This run uses the IHP SG13G2 PDK with a modified .lib file. The gates' delay, capacitance and power values were changed, so the results differ from those of the original IHP SG13G2. The other PDK files (.lef, .gds, wire RC) are unchanged.

$ cat config.mk
export PLATFORM = ihp-sg13g2
export DESIGN_NAME = multi_debounce
export DESIGN_NICKNAME = d
export VERILOG_FILES = /design/src/rtl/multi_debounce.sv
export SDC_FILE = /design/constraint.sdc
export NUM_CORES = 1
export LEC_CHECK = 0
export ABC_AREA = 1
export BUFFER_PORTS_ARGS = -buffer_cell sg13g2_buf_4
export CORE_ASPECT_RATIO = 1.2
export CORE_MARGIN = 18
export CORE_UTILIZATION = 60
export CTS_CLUSTER_SIZE = 7
export DETAILED_ROUTE_END_ITERATION = 16
export LIB_FILES = /design/modified/sg13g2_stdcell_typ_1p20V_25C.lib
export PLACE_DENSITY_LB_ADDON = 0.1
export REMOVE_ABC_BUFFERS = 1
export SLEW_MARGIN = 10
export SYNTH_ARGS = -nofsm -noshare
export SYNTH_HDL_FRONTEND = slang
export SYNTH_SLANG_ARGS = --single-unit
$ cat constraint.sdc
create_clock -name clk -period 1.6 [get_ports clk]
set_input_delay 0.16 -clock clk [delete_from_list [all_inputs] [get_ports clk]]
set_output_delay 0.16 -clock clk [all_outputs]
set_load 0.005 [all_outputs]
$ cat src/rtl/multi_debounce.sv
// Multi-channel input synchroniser and debouncer with registered rise/fall strobes.
// Each channel's output follows its synchronised input only after STABLE_CYCLES consecutive mismatches.
module multi_debounce #(
    parameter int unsigned CHANNELS      = 4,
    parameter int unsigned SYNC_STAGES   = 2,
    parameter int unsigned COUNT_WIDTH   = 16,
    parameter int unsigned STABLE_CYCLES = 1000,
    parameter logic        RESET_LEVEL   = 1'b0
) (
    input  logic                clk,
    input  logic                rst_n,
    input  logic                enable,
    input  logic [CHANNELS-1:0] signalIn,
    output logic [CHANNELS-1:0] signalOut,
    output logic [CHANNELS-1:0] rise_pulse,
    output logic [CHANNELS-1:0] fall_pulse
);

    localparam logic [COUNT_WIDTH-1:0] TERMINAL = COUNT_WIDTH'(STABLE_CYCLES - 1);

    if (STABLE_CYCLES < 1 || 64'(STABLE_CYCLES) > (64'd1 << COUNT_WIDTH)) begin : g_bad_stable
        $error("multi_debounce: STABLE_CYCLES must lie in 1 .. 2**COUNT_WIDTH");
    end

    logic [CHANNELS-1:0]    sync_q [SYNC_STAGES];
    logic [CHANNELS-1:0]    sync;
    logic [COUNT_WIDTH-1:0] cnt_q  [CHANNELS];
    logic [COUNT_WIDTH-1:0] cnt_d  [CHANNELS];
    logic [CHANNELS-1:0]    out_d;
    logic [CHANNELS-1:0]    rise_d;
    logic [CHANNELS-1:0]    fall_d;

    // Synchroniser chain runs independently of enable.
    always_ff @(posedge clk) begin
        if (!rst_n) begin
            for (int unsigned s = 0; s < SYNC_STAGES; s++) begin
                sync_q[s] <= {CHANNELS{RESET_LEVEL}};
            end
        end else begin
            sync_q[0] <= signalIn;
            for (int unsigned s = 1; s < SYNC_STAGES; s++) begin
                sync_q[s] <= sync_q[s-1];
            end
        end
    end

    assign sync = sync_q[SYNC_STAGES-1];

    // Per channel: match clears the count, terminal count flips the output and fires a strobe.
    always_comb begin
        cnt_d  = cnt_q;
        out_d  = signalOut;
        rise_d = '0;
        fall_d = '0;
        for (int unsigned i = 0; i < CHANNELS; i++) begin
            if (!enable || (sync[i] == signalOut[i])) begin
                cnt_d[i] = '0;
            end else if (cnt_q[i] == TERMINAL) begin
                cnt_d[i]  = '0;
                out_d[i]  = sync[i];
                rise_d[i] = sync[i];
                fall_d[i] = ~sync[i];
            end else begin
                cnt_d[i] = cnt_q[i] + COUNT_WIDTH'(1);
            end
        end
    end

    always_ff @(posedge clk) begin
        if (!rst_n) begin
            for (int unsigned i = 0; i < CHANNELS; i++) begin
                cnt_q[i] <= '0;
            end
            signalOut  <= {CHANNELS{RESET_LEVEL}};
            rise_pulse <= '0;
            fall_pulse <= '0;
        end else begin
            cnt_q      <= cnt_d;
            signalOut  <= out_d;
            rise_pulse <= rise_d;
            fall_pulse <= fall_d;
        end
    end

endmodule

$ cat ihp-sg13g2_excerpts/config.mk
# From ihp-sg13g2/config.mk (excerpt)
# The design's config.mk overrides what is set with ?=.
export DONT_USE_CELLS += \
sg13g2_lgcp_1 \
sg13g2_sighold \
sg13g2_slgcp_1 \
sg13g2_dfrbp_2
export IO_PLACER_V ?= Metal2
export IO_PLACER_H ?= Metal3
export CORE_MARGIN ?= 17.5
export PLACE_DENSITY ?= 0.65
export MIN_ROUTING_LAYER    ?= Metal2
export MAX_ROUTING_LAYER    ?= Metal5
$ cat ihp-sg13g2_excerpts/tech.lef
# From ihp-sg13g2/lef/sg13g2_tech.lef (excerpt)
LAYER Metal1
  TYPE ROUTING ;
  DIRECTION HORIZONTAL ;
  PITCH 0.42 ;
  WIDTH 0.16 ;
END Metal1
LAYER Metal2
  TYPE ROUTING ;
  DIRECTION VERTICAL ;
  PITCH 0.48 ;
  WIDTH 0.20 ;
END Metal2
LAYER Metal3
  TYPE ROUTING ;
  DIRECTION HORIZONTAL ;
  PITCH 0.42 ;
  WIDTH 0.20 ;
END Metal3
LAYER Metal4
  TYPE ROUTING ;
  DIRECTION VERTICAL ;
  PITCH 0.48 ;
  WIDTH 0.20 ;
END Metal4
LAYER Metal5
  TYPE ROUTING ;
  DIRECTION HORIZONTAL ;
  PITCH 0.42 ;
  WIDTH 0.20 ;
END Metal5
# From ihp-sg13g2/lef/sg13g2_stdcell.lef (excerpt)
SITE CoreSite
  CLASS CORE ;
  SIZE 0.48 BY 3.78 ;
END CoreSite
$ cat ihp-sg13g2_excerpts/setRC.tcl
# From ihp-sg13g2/setRC.tcl (excerpt)
# Resistance in kohm and capacitance in pF, per um of wire. Final timing uses extracted values instead.
set_layer_rc -layer Metal2 -resistance 2.53519E-03 -capacitance 1.69121E-04
set_layer_rc -layer Metal3 -resistance 1.54329E-03 -capacitance 1.82832E-04
set_layer_rc -layer Metal4 -resistance 6.31424E-04 -capacitance 1.66454E-04
set_layer_rc -layer Metal5 -resistance 6.84051E-04 -capacitance 8.57431E-05
set_wire_rc -signal -resistance 2.07259E-03 -capacitance 1.73072E-04
set_wire_rc -clock -resistance 2.48603E-03 -capacitance 1.44812E-04
$ cat ihp-sg13g2_excerpts/modified/cells.lib
/* Modified .lib (not the original IHP SG13G2 values) */
/* Excerpt of the modified library that the flow read. Cells: for some kinds of gate, the type with
   the most instances after synthesis of run 1. Some cells of the worst setup path after synthesis
   of run 1 are included. Some of that path's arcs have their delay table, with only the index
   points near the path's slews and loads. Further tables are examples, with their first few index
   points only. Everything else is left out. */
/* /design/modified/sg13g2_stdcell_typ_1p20V_25C.lib (modified) */
library (sg13g2_stdcell_typ_1p20V_25C) {
  delay_model : table_lookup;
  capacitive_load_unit (1,pf);
  leakage_power_unit : "1pW";
  time_unit : "1ns";
  voltage_unit : "1V";
  nom_voltage : 1.2;
  power_lut_template (POWER_7x7ds1) {
    variable_1 : input_transition_time;
    variable_2 : total_output_net_capacitance;
  }
  lu_table_template (TIMING_DELAY_7x7ds1) {
    variable_1 : input_net_transition;
    variable_2 : total_output_net_capacitance;
  }
  power_lut_template (passive_POWER_7x1ds1) {
    variable_1 : input_transition_time;
  }
  cell (sg13g2_a21oi_1) {
    area : 9.072;
    cell_leakage_power : 53.8042;
    pin (Y) {
      direction : "output";
      function : "!((A1*A2)+B1)";
      timing () {
        related_pin : "A1";
        timing_sense : negative_unate;
        timing_type : combinational;
        cell_rise (TIMING_DELAY_7x7ds1) {
          index_1 ("0.0186, 0.0966");
          index_2 ("0.001, 0.0234");
          values ( \
            "0.0398737, 0.151898", \
            "0.0617506, 0.179488" \
          );
        }
      }
    }
    pin (A1) {
      direction : "input";
      capacitance : 0.00406879;
    }
    pin (A2) {
      direction : "input";
      capacitance : 0.00411681;
    }
    pin (B1) {
      direction : "input";
      capacitance : 0.00388569;
    }
  }
  cell (sg13g2_and3_1) {
    area : 12.7008;
    cell_leakage_power : 95.3303;
    pin (X) {
      direction : "output";
      function : "(A*B*C)";
      timing () {
        related_pin : "A";
        timing_sense : positive_unate;
        timing_type : combinational;
        cell_rise (TIMING_DELAY_7x7ds1) {
          index_1 ("0.0186, 0.0966");
          index_2 ("0.001, 0.0234");
          values ( \
            "0.0800114, 0.147302", \
            "0.108313, 0.176058" \
          );
        }
      }
    }
    pin (A) {
      direction : "input";
      capacitance : 0.00367679;
    }
    pin (B) {
      direction : "input";
      capacitance : 0.00364589;
    }
    pin (C) {
      direction : "input";
      capacitance : 0.0036576;
    }
  }
  cell (sg13g2_buf_4) {
    area : 14.5152;
    cell_leakage_power : 199.039;
    pin (X) {
      direction : "output";
      function : "A";
      timing () {
        related_pin : "A";
        timing_sense : positive_unate;
        timing_type : combinational;
        cell_rise (TIMING_DELAY_7x7ds1) {
          index_1 ("0.0186, 0.0966");
          index_2 ("0.001, 0.0936, 0.156");
          values ( \
            "0.0807835, 0.166978, 0.217163", \
            "0.128321, 0.215864, 0.265788" \
          );
        }
      }
    }
    pin (A) {
      direction : "input";
      capacitance : 0.0039613;
    }
  }
  cell (sg13g2_dfrbpq_1) {
    area : 48.9888;
    cell_leakage_power : 245.048;
    pin (Q) {
      direction : "output";
      function : "IQ";
      timing () {
        related_pin : "CLK";
        timing_sense : non_unate;
        timing_type : rising_edge;
        cell_rise (TIMING_DELAY_7x7ds1) {
          index_1 ("0.0186, 0.0966, 0.174");
          index_2 ("0.001, 0.0234");
          values ( \
            "0.112545, 0.15952", \
            "0.139596, 0.186985", \
            "0.158077, 0.20538" \
          );
        }
      }
    }
    pin (CLK) {
      direction : "input";
      capacitance : 0.00288047;
      internal_power () {
        rise_power (passive_POWER_7x1ds1) {
          index_1 ("0.0186, 0.0966, 0.174");
          values ( \
            "0.0148027, 0.0142851, 0.0143204" \
          );
        }
      }
    }
    pin (D) {
      direction : "input";
      capacitance : 0.0014764;
    }
    pin (RESET_B) {
      direction : "input";
      capacitance : 0.00529013;
    }
    ff (IQ,IQN) {
      clear : "RESET_B'";
      clocked_on : "CLK";
      next_state : "D";
    }
  }
  cell (sg13g2_inv_1) {
    area : 5.4432;
    cell_leakage_power : 22.0511;
    pin (Y) {
      direction : "output";
      function : "!(A)";
      internal_power () {
        related_pin : "A";
        rise_power (POWER_7x7ds1) {
          index_1 ("0.0186, 0.0966, 0.174");
          index_2 ("0.001, 0.0234");
          values ( \
            "0.00183723, 0.00236256", \
            "0.00183668, 0.00207013", \
            "0.00205869, 0.00200273" \
          );
        }
      }
    }
    pin (A) {
      direction : "input";
      capacitance : 0.00381371;
    }
  }
  cell (sg13g2_inv_2) {
    area : 7.2576;
    pin (Y) {
      direction : "output";
      function : "!(A)";
      timing () {
        related_pin : "A";
        timing_sense : negative_unate;
        timing_type : combinational;
        cell_rise (TIMING_DELAY_7x7ds1) {
          index_1 ("0.0186, 0.0966");
          index_2 ("0.001, 0.0468");
          values ( \
            "0.0159148, 0.0750289", \
            "0.0299605, 0.112777" \
          );
        }
      }
    }
    pin (A) {
      direction : "input";
      capacitance : 0.00754759;
    }
  }
  cell (sg13g2_nand2_2) {
    area : 10.8864;
    cell_leakage_power : 54.6023;
    pin (Y) {
      direction : "output";
      function : "!(A*B)";
      timing () {
        related_pin : "A";
        timing_sense : negative_unate;
        timing_type : combinational;
        cell_fall (TIMING_DELAY_7x7ds1) {
          index_1 ("0.0186, 0.0966");
          index_2 ("0.001, 0.0468");
          values ( \
            "0.0252607, 0.116923", \
            "0.0442844, 0.154595" \
          );
        }
      }
    }
    pin (A) {
      direction : "input";
      capacitance : 0.0062067;
    }
    pin (B) {
      direction : "input";
      capacitance : 0.00634157;
    }
  }
  cell (sg13g2_nor2_1) {
    area : 7.2576;
    cell_leakage_power : 29.0232;
    pin (Y) {
      direction : "output";
      function : "!(A+B)";
      internal_power () {
        related_pin : "B";
        rise_power (POWER_7x7ds1) {
          index_1 ("0.0186, 0.0966");
          index_2 ("0.001, 0.0234");
          values ( \
            "0.00244761, 0.00290542", \
            "0.00235621, 0.00262787" \
          );
        }
      }
    }
    pin (A) {
      direction : "input";
      capacitance : 0.00307109;
    }
    pin (B) {
      direction : "input";
      capacitance : 0.00294825;
    }
  }
  cell (sg13g2_nor3_2) {
    area : 16.3296;
    pin (Y) {
      direction : "output";
      function : "!(A+B+C)";
      timing () {
        related_pin : "C";
        timing_sense : negative_unate;
        timing_type : combinational;
        cell_rise (TIMING_DELAY_7x7ds1) {
          index_1 ("0.0186, 0.0966, 0.174");
          index_2 ("0.001, 0.0468, 0.078");
          values ( \
            "0.0287047, 0.157186, 0.242271", \
            "0.043107, 0.17536, 0.260889", \
            "0.0519505, 0.194338, 0.279831" \
          );
        }
      }
    }
    pin (A) {
      direction : "input";
      capacitance : 0.00581729;
    }
    pin (B) {
      direction : "input";
      capacitance : 0.00580932;
    }
    pin (C) {
      direction : "input";
      capacitance : 0.00562757;
    }
  }
  cell (sg13g2_o21ai_1) {
    area : 9.072;
    cell_leakage_power : 49.3896;
    pin (Y) {
      direction : "output";
      function : "!((A1+A2)*B1)";
      timing () {
        related_pin : "A1";
        timing_sense : negative_unate;
        timing_type : combinational;
        cell_rise (TIMING_DELAY_7x7ds1) {
          index_1 ("0.0186, 0.0966");
          index_2 ("0.001, 0.0234");
          values ( \
            "0.0447838, 0.14983", \
            "0.0638834, 0.171541" \
          );
        }
      }
    }
    pin (A1) {
      direction : "input";
      capacitance : 0.00465274;
    }
    pin (A2) {
      direction : "input";
      capacitance : 0.00461003;
    }
    pin (B1) {
      direction : "input";
      capacitance : 0.00442929;
    }
  }
  cell (sg13g2_tiehi) {
    area : 7.2576;
    cell_leakage_power : 30.775;
    pin (L_HI) {
      direction : "output";
      function : "1";
    }
  }
}
# results with the modified .lib
# ---- Cells and area after synthesis of run 1, for the excerpt's cell types
# cell count area_um2
set synth_cells_by_type {}
lappend synth_cells_by_type {nor2_1 86 624.2}
lappend synth_cells_by_type {dfrbpq_1 84 4115.1}
lappend synth_cells_by_type {inv_1 62 337.5}
lappend synth_cells_by_type {nand2_2 16 174.2}
lappend synth_cells_by_type {a21oi_1 9 81.6}
lappend synth_cells_by_type {nor3_2 8 130.6}
lappend synth_cells_by_type {inv_2 6 43.5}
lappend synth_cells_by_type {and3_1 3 38.1}
lappend synth_cells_by_type {buf_4 2 29.0}
lappend synth_cells_by_type {o21ai_1 2 18.1}
lappend synth_cells_by_type {tiehi 1 7.3}
lappend synth_cells_by_type {{other types (17)} 145 1455.1}
lappend synth_cells_by_type {total 424 7054.4}

# ---- Slew, load and delay along the worst setup path after synthesis of run 1
# Ideal clock, no wire load.
dict set report synth_path_start {
  path_type {register to register}
  launch_clock_arrival_ns 0.0000
}
# cell arc edges input_slew_ns load_pF arc_delay_ns
set synth_arcs {}
lappend synth_arcs {dfrbpq_1 {CLK to Q} {rise to rise} 0.0000 0.0194 0.1445}
lappend synth_arcs {inv_4 {A to Y} {rise to fall} 0.0631 0.0121 0.0302}
lappend synth_arcs {nor4_2 {B to Y} {fall to rise} 0.0204 0.0125 0.1092}
lappend synth_arcs {nand3_1 {A to Y} {rise to fall} 0.1034 0.0175 0.1644}
lappend synth_arcs {nor3_2 {C to Y} {fall to rise} 0.1556 0.0123 0.0845}
lappend synth_arcs {nand2_2 {A to Y} {rise to fall} 0.0808 0.0054 0.0508}
lappend synth_arcs {nor3_2 {C to Y} {fall to rise} 0.0366 0.0124 0.0642}
lappend synth_arcs {nand2_2 {A to Y} {rise to fall} 0.0711 0.0103 0.0592}
lappend synth_arcs {inv_2 {A to Y} {fall to rise} 0.0468 0.0088 0.0325}
lappend synth_arcs {nor2_2 {B to Y} {rise to fall} 0.0271 0.0054 0.0172}
lappend synth_arcs {nor3_2 {C to Y} {fall to rise} 0.0143 0.0015 0.0292}
dict set report synth_capture {
  arrival_ns 0.7859
  required_time_ns 1.5145
  setup_slack_ns 0.7286
}

# results with the modified .lib
==> results.ini, run 1 <==
[cells_and_area]
diodes=0
final_core_util_pct=74.3
layout_commonest_cell=nor2_1
fin_nets=563
finalNonFillerCells=566
final_layout_size_suffix_gt1_share_pct=17.3
layout_common_cells=86 x nor2_1, 84 x dfrbpq_1, 84 x tiehi, 68 x nor3_1, 62 x inv_1
area_delta_synth_final_pct=21.4

[critical_path]
path_buf_inv=6
start_kind=primary input
crit_required_ps=1900
cp_max_fo=8
reg2reg_setup_slack_ps=570
cp_top_family=buffers and inverters
slowest_delay_ps=410
crit_chain=dlygate4sd3_1 -> buf_4 -> inv_1 -> nor2_1 -> inv_1 -> a21oi_1 -> o21ai_1 -> nor2_1 -> inv_2 -> buf_1 -> nor3_1
critPathKind=primary input to flip-flop
critical-path-slowest-cell=dlygate4sd3_1
endpoint_kind=flip-flop
cp.arrival_ps=1440

[die]
die_h_um=155
rows=31
core_area_um2=11500
n_tap_cell=0
floorplan.initialDensity_pct=61.2
die-area_um2=20900
num_io_pins=19
die_x_um=135

[logic_synthesis]
synth_cells=424
synth_mux_area_share_pct=0
yosys.area_share.simple_pct=33.3
synth_compound_area_share_pct=1.41
yosys_warnings=1
yosysSeqAreaShare_pct=58.3
synthXorXnorAreaFrac_pct=0
ys_ff_latch=84
avgSynthCellArea_um2=16.6
synth_ff_type=dfrbpq_1
ys_types=28
syn-cell-area_um2=7050
synth_comb_area_leader=simple AND/OR/NAND/NOR gates

[clock_network]
clk_latency_ps=400
cts.clk_slew.worst_paths_ps=40
holdBufCountCts=10
h-tree-depth=4
cts.sink_count=84
cts_tree=done
cts.path.max_buffers=2
cts-root-buf=buf_4
cts-buffers-inserted=17
cts-resized-gates=0
post-cts-setup-buffers=0

[sta]
slew_viol_final=0
final-setup-viol-count=0
max_freq_mhz=880
rsz0062_at_grt=false
worst_pin_slew_ps=246
period_share_pct=71.0
period_needed_ps=1140
setup_slack_ps=464
hold_violations=0
relSlewSlack_pct=90.2
drv_fanout=1
setup_tns_ps=0
finalClockSkew_ps=4.79

[power]
swShare_pct=10.6
power_mw=5.60
intPower_mw=5.01
ir_worst_vdd_v=0.00694
clock_power_share_pct=30.5
power.share.sequential_pct=68.1
powerDensity_nw_per_um2=654
p_comb_share_pct=1.4
p_sw_uw=592
leakage_nw=118

[route]
drt_iter0_drc=153
wl_mm=9.34
postRouteAntennaNets=0
vias=2813
via_per_inst=4.97
drt-pass1-iter-count=4
drc=0
avgRoutedWirePerCell_um=16.5

[place]
routabilityCongestion=0.475
dp_cells=527
dpl.hpwl_mm=6.96
dp_slack_ps=503
io_buffer_count=18

[run]
drv_cap=0

[outcome]
status=complete, but fails checks
violations=max-fanout violations

[global_routing]
grt_pass1_wl_mm=16.2
gr-usage-all-layers_pct=6.85
grt_pass1_vias=2934
antenna_found_initial=0
grt_max_degree=17
grt.overflow.total=0

[worst_hold_path]
worstHoldPathType=flip-flop to flip-flop

==> cells by family after synthesis <==
| logic type | Yosys count |
|---|---|
| compound gates | 11 |
| buf+inv | 76 |
| flops | 84 |
| other cells | 1 |
| simple gates | 252 |
==> per-layer routing <==
metal	track usage, %	up-vias	wire [um]
Metal4	0.0444	0	202
Metal1	-	1623	-
Metal5	0	-	0
Metal3	9.75	35	3540
Metal2	18.6	1155	5600
==> power groups by stage <==
stage,clock network (mW),logic (mW),registers (mW)
global route,1.83,0.0879,3.81
CTS,1.75,0.0737,3.81
finish,1.71,0.0787,3.81
floorplan,0,0.0377,3.86
global placement,0,0.0546,3.86
detailed placement,0,0.0551,3.86
==> flip-flops by register name (all words and copies together), names as in the netlist <==
signal,count
cnt_q,64
rise_pulse,4
signalOut,4
fall_pulse,4
sync_q,8
==> synthesized netlist by cell type, types with 7 or more instances <==
| cell type | instances | share of area, % |
|---|---|---|
| nor2_1 | 86 | 8.8 |
| dfrbpq_1 | 84 | 58 |
| nor3_1 | 68 | 8.7 |
| inv_1 | 62 | 4.8 |
| nor2b_1 | 17 | 2.2 |
| nand2_2 | 16 | 2.5 |
| nand2_1 | 13 | 1.3 |
| a21oi_1 | 9 | 1.2 |
| nand4_1 | 9 | 1.4 |
| nor3_2 | 8 | 1.9 |
| nor2b_2 | 7 | 1.3 |
==> path summary, 6_finish.rpt <==
path / startpoint / end / cells past startpoint
max: enable / cnt_q[13] / 11
min reg2reg: sync_q[0][2] / sync_q[0][6] / 1
max reg2reg: cnt_q[32] / cnt_q[43] / 7
min: sync_q[0][2] / sync_q[0][6] / 1
==> per-stage QoR <==
| stage | hold slack [ps] | area (um^2) |
|---|---|---|
| final | 179 | 8560 |
| after global routing | 185 | 8560 |
| after CTS | 179 | 8560 |
| after detailed placement | 170 | 7900 |
| after global placement | 170 | 7900 |
| after floorplan | 168 | 7580 |
==> final cells by class <==
cell class	instances	area (um^2)
clock buffer	29	501
fill	492	2970
inverter	70	403
multi-input combinational	263	2450
sequential	84	4120
tie	84	610
timing repair buffer	36	483
Note: power is estimated with default switching activity, not from simulation.
==> run 2, diff against run 1 <==
--- a/config.mk
+++ b/config.mk
@@ -5,7 +5,7 @@
 export SDC_FILE = /design/constraint.sdc
 export NUM_CORES = 1
 export LEC_CHECK = 0
-export ABC_AREA = 1
+export ABC_AREA = 0
 export BUFFER_PORTS_ARGS = -buffer_cell sg13g2_buf_4
 export CORE_ASPECT_RATIO = 1.2
 export CORE_MARGIN = 18
==> constraint.sdc (replaced) <==
create_clock -name clk -period 1.1 [get_ports clk]
set_input_delay 0.11 -clock clk [delete_from_list [all_inputs] [get_ports clk]]
set_output_delay 0.11 -clock clk [all_outputs]
set_load 0.005 [all_outputs]
# results with the modified .lib
==> run 2 against run 1 <==
The flow still finishes with violations (max-fanout violations). Clock power rose by 45%. Routed wire length rose by 11%. Combinational power is 49% higher. Design area up 3.0%. Sequential share of layout area shrank 1.4 points. Sequential power is 46% higher. Non-clock buffer count grew 10. Cell count fell by 4.2%. Register-to-register slack lost 440 ps.
==> results.ini, run 2 <==
[outcome]
status=complete, but fails checks
violations=max-fanout violations

[place]
dpl_cell_area_um2=8150
dpl.hpwl_mm=7.74
routabilityCongestion=0.493
io_buffer_count=18

[clock_network]
cts_tree=done
cts-root-buf=buf_4
h-tree-depth=4
clk_latency_ps=400
cts.path.max_buffers=2
cts.clk_slew.worst_paths_ps=40
cts-resized-gates=0
cts.sink_count=84
cts-buffers-inserted=17

[critical_path]
critical-path-slowest-cell=dlygate4sd3_1
crit_required_ps=1410
slowest_delay_ps=400
critPathKind=primary input to flip-flop
endpoint_kind=flip-flop
path_buf_inv=4
start_kind=primary input
cp.arrival_ps=1300
crit_chain=dlygate4sd3_1 -> buf_4 -> nand2_1 -> buf_1 -> nor2b_1 -> o21ai_1 -> buf_2 -> nor2_1
cp_max_fo=8
cp_top_family=buffers and inverters

[power]
ir_worst_vdd_v=0.00652
powerDensity_nw_per_um2=924
power_mw=8.15
leakage_nw=116

[global_routing]
grt.overflow.total=0
grt_pass1_vias=3014
antenna_found_initial=0
grt_pass1_wl_mm=18.2
gr-usage-all-layers_pct=7.44
grt_max_degree=17

[sta]
period_share_pct=90.1
final-setup-viol-count=0
max_freq_mhz=1010
finalClockSkew_ps=5.74
holdWs_ps=199
period_needed_ps=991
rsz0062_at_grt=false
worst_pin_slew_ps=267
hold_violations=0
slew_viol_final=0
relSlewSlack_pct=89.3
setup_tns_ps=0
drv_fanout=1

[route]
drc=0
via_per_inst=5.44
postRouteAntennaNets=0
avgRoutedWirePerCell_um=19.1
drt_iter0_drc=253
wl_mm=10.4
vias=2946
drt-pass1-iter-count=5

[logic_synthesis]
ys_ff_latch=84
synth_ff_type=dfrbpq_1
synth_area_leader_cell=dfrbpq_1
yosys_warnings=1
synth.area.top_cells=dfrbpq_1 57%, xnor2_1 9.2%, nor2_1 7.1%
synth_cells=391
syn-cell-area_um2=7260
ys_types=28
avgSynthCellArea_um2=18.6
synth_top_cell_area_share_pct=56.7
yosysSeqAreaShare_pct=56.7
synthTopCellsByCount=84 x dfrbpq_1, 71 x nor2_1, 46 x xnor2_1, 27 x nor4_1, 25 x nand4_1
post-synth-top-count-cell=dfrbpq_1

[cells_and_area]
fin_nets=539
layout_common_cells=84 x dfrbpq_1, 84 x tiehi, 71 x nor2_1, 46 x xnor2_1, 27 x nor4_1
reg.largest.list=cnt_q x64, sync_q x8
area_delta_synth_final_pct=21.4
largest_reg_flops=64
diodes=0
fin_area_um2=8820
largest_register=cnt_q
final_layout_size_suffix_gt1_share_pct=9.78

[die]
die_h_um=157
core_area_um2=11700
rows=31
die_x_um=136
floorplan.initialDensity_pct=62.1
die-area_um2=21400
n_tap_cell=0
num_io_pins=19

[worst_hold_path]
worstHoldPathType=flip-flop to flip-flop

[run]
drv_cap=0

-- run 2: changes by cell type after synthesis, sizes merged, moves of 16 or more --
cell,change
nor3,-61
nor2,-20
nor4,+16
xor2,+16
nand3,+16
nor2b,-22
nand4,+16
and2,+16
inv,-57
xnor2,+46
-- run 2: layer usage --
metal   GRT usage, %  part of all wire [%]  up-vias  routed length (um)
Metal1             -                     -     1624                   -
Metal2          20.5                    59     1283                6070
Metal3          10.3                    40       39                4110
Metal4             0                   1.8        0                 184
Metal5             0                     0        -                   0
-- run 2: worst paths after layout --
| check | startpoint | to | slack (ps) | cells past startpoint |
|---|---|---|---|---|
| min reg2reg | sync_q[0][7] | fall_pulse[3] | 200 | 1 |
| min | sync_q[0][7] | fall_pulse[3] | 200 | 1 |
| max | rst_n | cnt_q[35] | 110 | 8 |
| max reg2reg | cnt_q[37] | cnt_q[35] | 130 | 5 |
-- run 2: logic make-up after synthesis --
family,Yosys count,synth area share [%]
AO/OA/AOI/OAI,8,1.00
buffers and inverters,20,2.60
AND/OR/NAND/NOR,214,26.7
multiplexers,2,0.500
flip-flops,84,56.7
other,1,0.100
XOR/XNOR,62,12.4
-- run 2: cell type report --
cell class	count	area, um^2
clock buffers	29	501
fillers	498	2880
inverters	13	70.8
multi-input cells	286	2950
flip-flops and latches	84	4120
tie cells	84	610
repair buffers	46	572
-- run 2: per-stage QoR --
stage / utilization [%] / setup slack, ps / instances
floorplan: - / 178 / 467
global placement: 69.7 / 161 / 503
detailed placement: 69.7 / 130 / 503
CTS: 75.4 / 108 / 542
global route: 75.4 / 31.9 / 542
finish: 75.4 / 109 / 542
-- run 2: power by group --
| group | total, mW | switching, mW | internal (mW) |
|---|---|---|---|
| clock | 2.48 | 0.793 | 1.69 |
| combinational | 0.117 | 0.0647 | 0.0523 |
| sequential | 5.55 | 0.00753 | 5.54 |
| total | 8.15 | 0.866 | 7.28 |
-- run 2: timing repair --
item | in CTS | in global routing
hold buffers | 10 | 0
setup buffers | 0 | 0
hold endpoints to repair | 8 | 0
setup endpoints to repair | 0 | 0
==> run 3, diff against run 2 <==
--- a/config.mk
+++ b/config.mk
@@ -8,7 +8,7 @@
 export ABC_AREA = 0
 export BUFFER_PORTS_ARGS = -buffer_cell sg13g2_buf_4
 export CORE_ASPECT_RATIO = 1.2
-export CORE_MARGIN = 18
+export CORE_MARGIN = 20
 export CORE_UTILIZATION = 60
 export CTS_CLUSTER_SIZE = 7
 export DETAILED_ROUTE_END_ITERATION = 16
# results with the modified .lib
==> run 3 against run 2 <==
The flow still finishes with violations (max-fanout violations). Routed wire length up 3.8%. First-iteration DRC count down 33%. Clock skew down 1.2 ps. Sequential power about the same. Non-clock buffer count up 1. Highest routed layer unchanged.
==> results.ini, run 3 (synthesis gave the netlist of run 2 again) <==
[global_routing]
grt.overflow.total=0
grt_pass1_vias=2998
grt_max_degree=17
grt_pass1_wl_mm=18.1
antenna_found_initial=0
gr-usage-all-layers_pct=7.11

[die]
die_h_um=161
floorplan.initialDensity_pct=62.1
num_io_pins=19
die_x_um=140
die-area_um2=22500
rows=31
n_tap_cell=0
core_area_um2=11700

[critical_path]
cp_max_fo=8
cp.arrival_ps=1310
endpoint_kind=flip-flop
crit_chain=dlygate4sd3_1 -> buf_4 -> nand2_1 -> or2_1 -> nand2b_1 -> buf_1 -> nor2_1
critical-path-slowest-cell=dlygate4sd3_1
slowest_delay_ps=400
critPathKind=primary input to flip-flop
crit_required_ps=1420
path_buf_inv=3
cp_top_family=buffers and inverters
start_kind=primary input

[sta]
slew_viol_final=0
period_share_pct=89.8
hold_violations=0
finalClockSkew_ps=4.52
drv_fanout=1
relSlewSlack_pct=89.4
final-setup-viol-count=0
worst_pin_slew_ps=265
max_freq_mhz=1010
rsz0062_at_grt=false
setup_tns_ps=0
period_needed_ps=988

[route]
drt-pass1-iter-count=4
drc=0
drt_iter0_drc=170
wl_mm=10.8
vias=2999
via_per_inst=5.52
avgRoutedWirePerCell_um=19.8
postRouteAntennaNets=0

[clock_network]
cts.sink_count=84
cts-root-buf=buf_4
cts_tree=done
clk_latency_ps=410
cts.clk_slew.worst_paths_ps=40
cts-buffers-inserted=17
cts.path.max_buffers=2
h-tree-depth=4

[cells_and_area]
fin_nets=540
diodes=0
fillers=485
finalNonFillerCells=543
layout_common_cells=84 x dfrbpq_1, 84 x tiehi, 71 x nor2_1, 46 x xnor2_1, 27 x nor4_1
final_layout_size_suffix_gt1_share_pct=9.76
multiInputGateArea_um2=2950
largest_reg_flops=64
largest_register=cnt_q
area_delta_synth_final_pct=21.5
register_area_um2=4120
reg.largest.list=cnt_q x64, sync_q x8

[place]
dpl.hpwl_mm=7.54
io_buffer_count=18
dp_cells=502
routabilityCongestion=0.491

[power]
powerDensity_nw_per_um2=927
ir_worst_vdd_v=0.0104
leakage_nw=117
power_mw=8.17

[worst_hold_path]
worstHoldPathType=flip-flop to flip-flop

[outcome]
status=complete, but fails checks
violations=max-fanout violations

[run]
drv_cap=0

==> run 3: final timing paths <==
path,from,to,slack [ps],cells past startpoint
setup / recovery,rst_n,cnt_q[5],110,7
hold reg to reg,sync_q[0][2],sync_q[0][6],200,1
setup reg to reg,cnt_q[37],cnt_q[36],140,5
hold / removal,sync_q[0][2],sync_q[0][6],200,1
==> run 3: report_power, final <==
| part | internal (mW) | switching (mW) |
|---|---|---|
| logic | 0.0516 | 0.0635 |
| registers | 5.54 | 0.00785 |
| clock network | 1.69 | 0.815 |
==> run 3: final cells by class <==
cell class                 instances  share of cell area [%]
sequential                        84                    46.7
multi-input combinational        286                    33.4
tie                               84                    6.91
timing repair buffer              47                    6.50
clock buffer                      29                    5.68
inverter                          13                   0.802
==> run 3: per-stage QoR <==
step           util [%]  area (um^2)  hold slack (ps)  worst slack, ps
3_3_place_gp       69.6         8140              193              129
5_1_grt            75.4         8820              207             41.1
4_1_cts            75.2         8800              204             67.0
3_5_place_dp       69.6         8140              196             90.8
2_1_floorplan         -         7750              180              178
6_report           75.4         8820              203              112
==> run 3: what timing repair did <==
item | 4_1_cts | 5_1_grt
hold endpoints to repair | 10 | 0
resized for setup | 0 | 0
hold buffers | 10 | 0
setup buffers | 0 | 2
endpoints found under the setup margin | 0 | 8
==> run 3: worst reg2reg max path, stage delays in order (launching register included) <==
cell and delay [ps]:
dfrbpq_1 180, and3_1 160, nand3_1 150, o21ai_1 170, buf_2 190, nor2_1 40
==> run 3: routing by layer <==
metal / wire, um / vias to the layer above / track usage, %
Metal1: - / 1624 / -
Metal2: 6260 / 1322 / 20.0
Metal3: 4280 / 53 / 9.66
Metal4: 219 / 0 / 0.0411
Metal5: 0 / - / 0
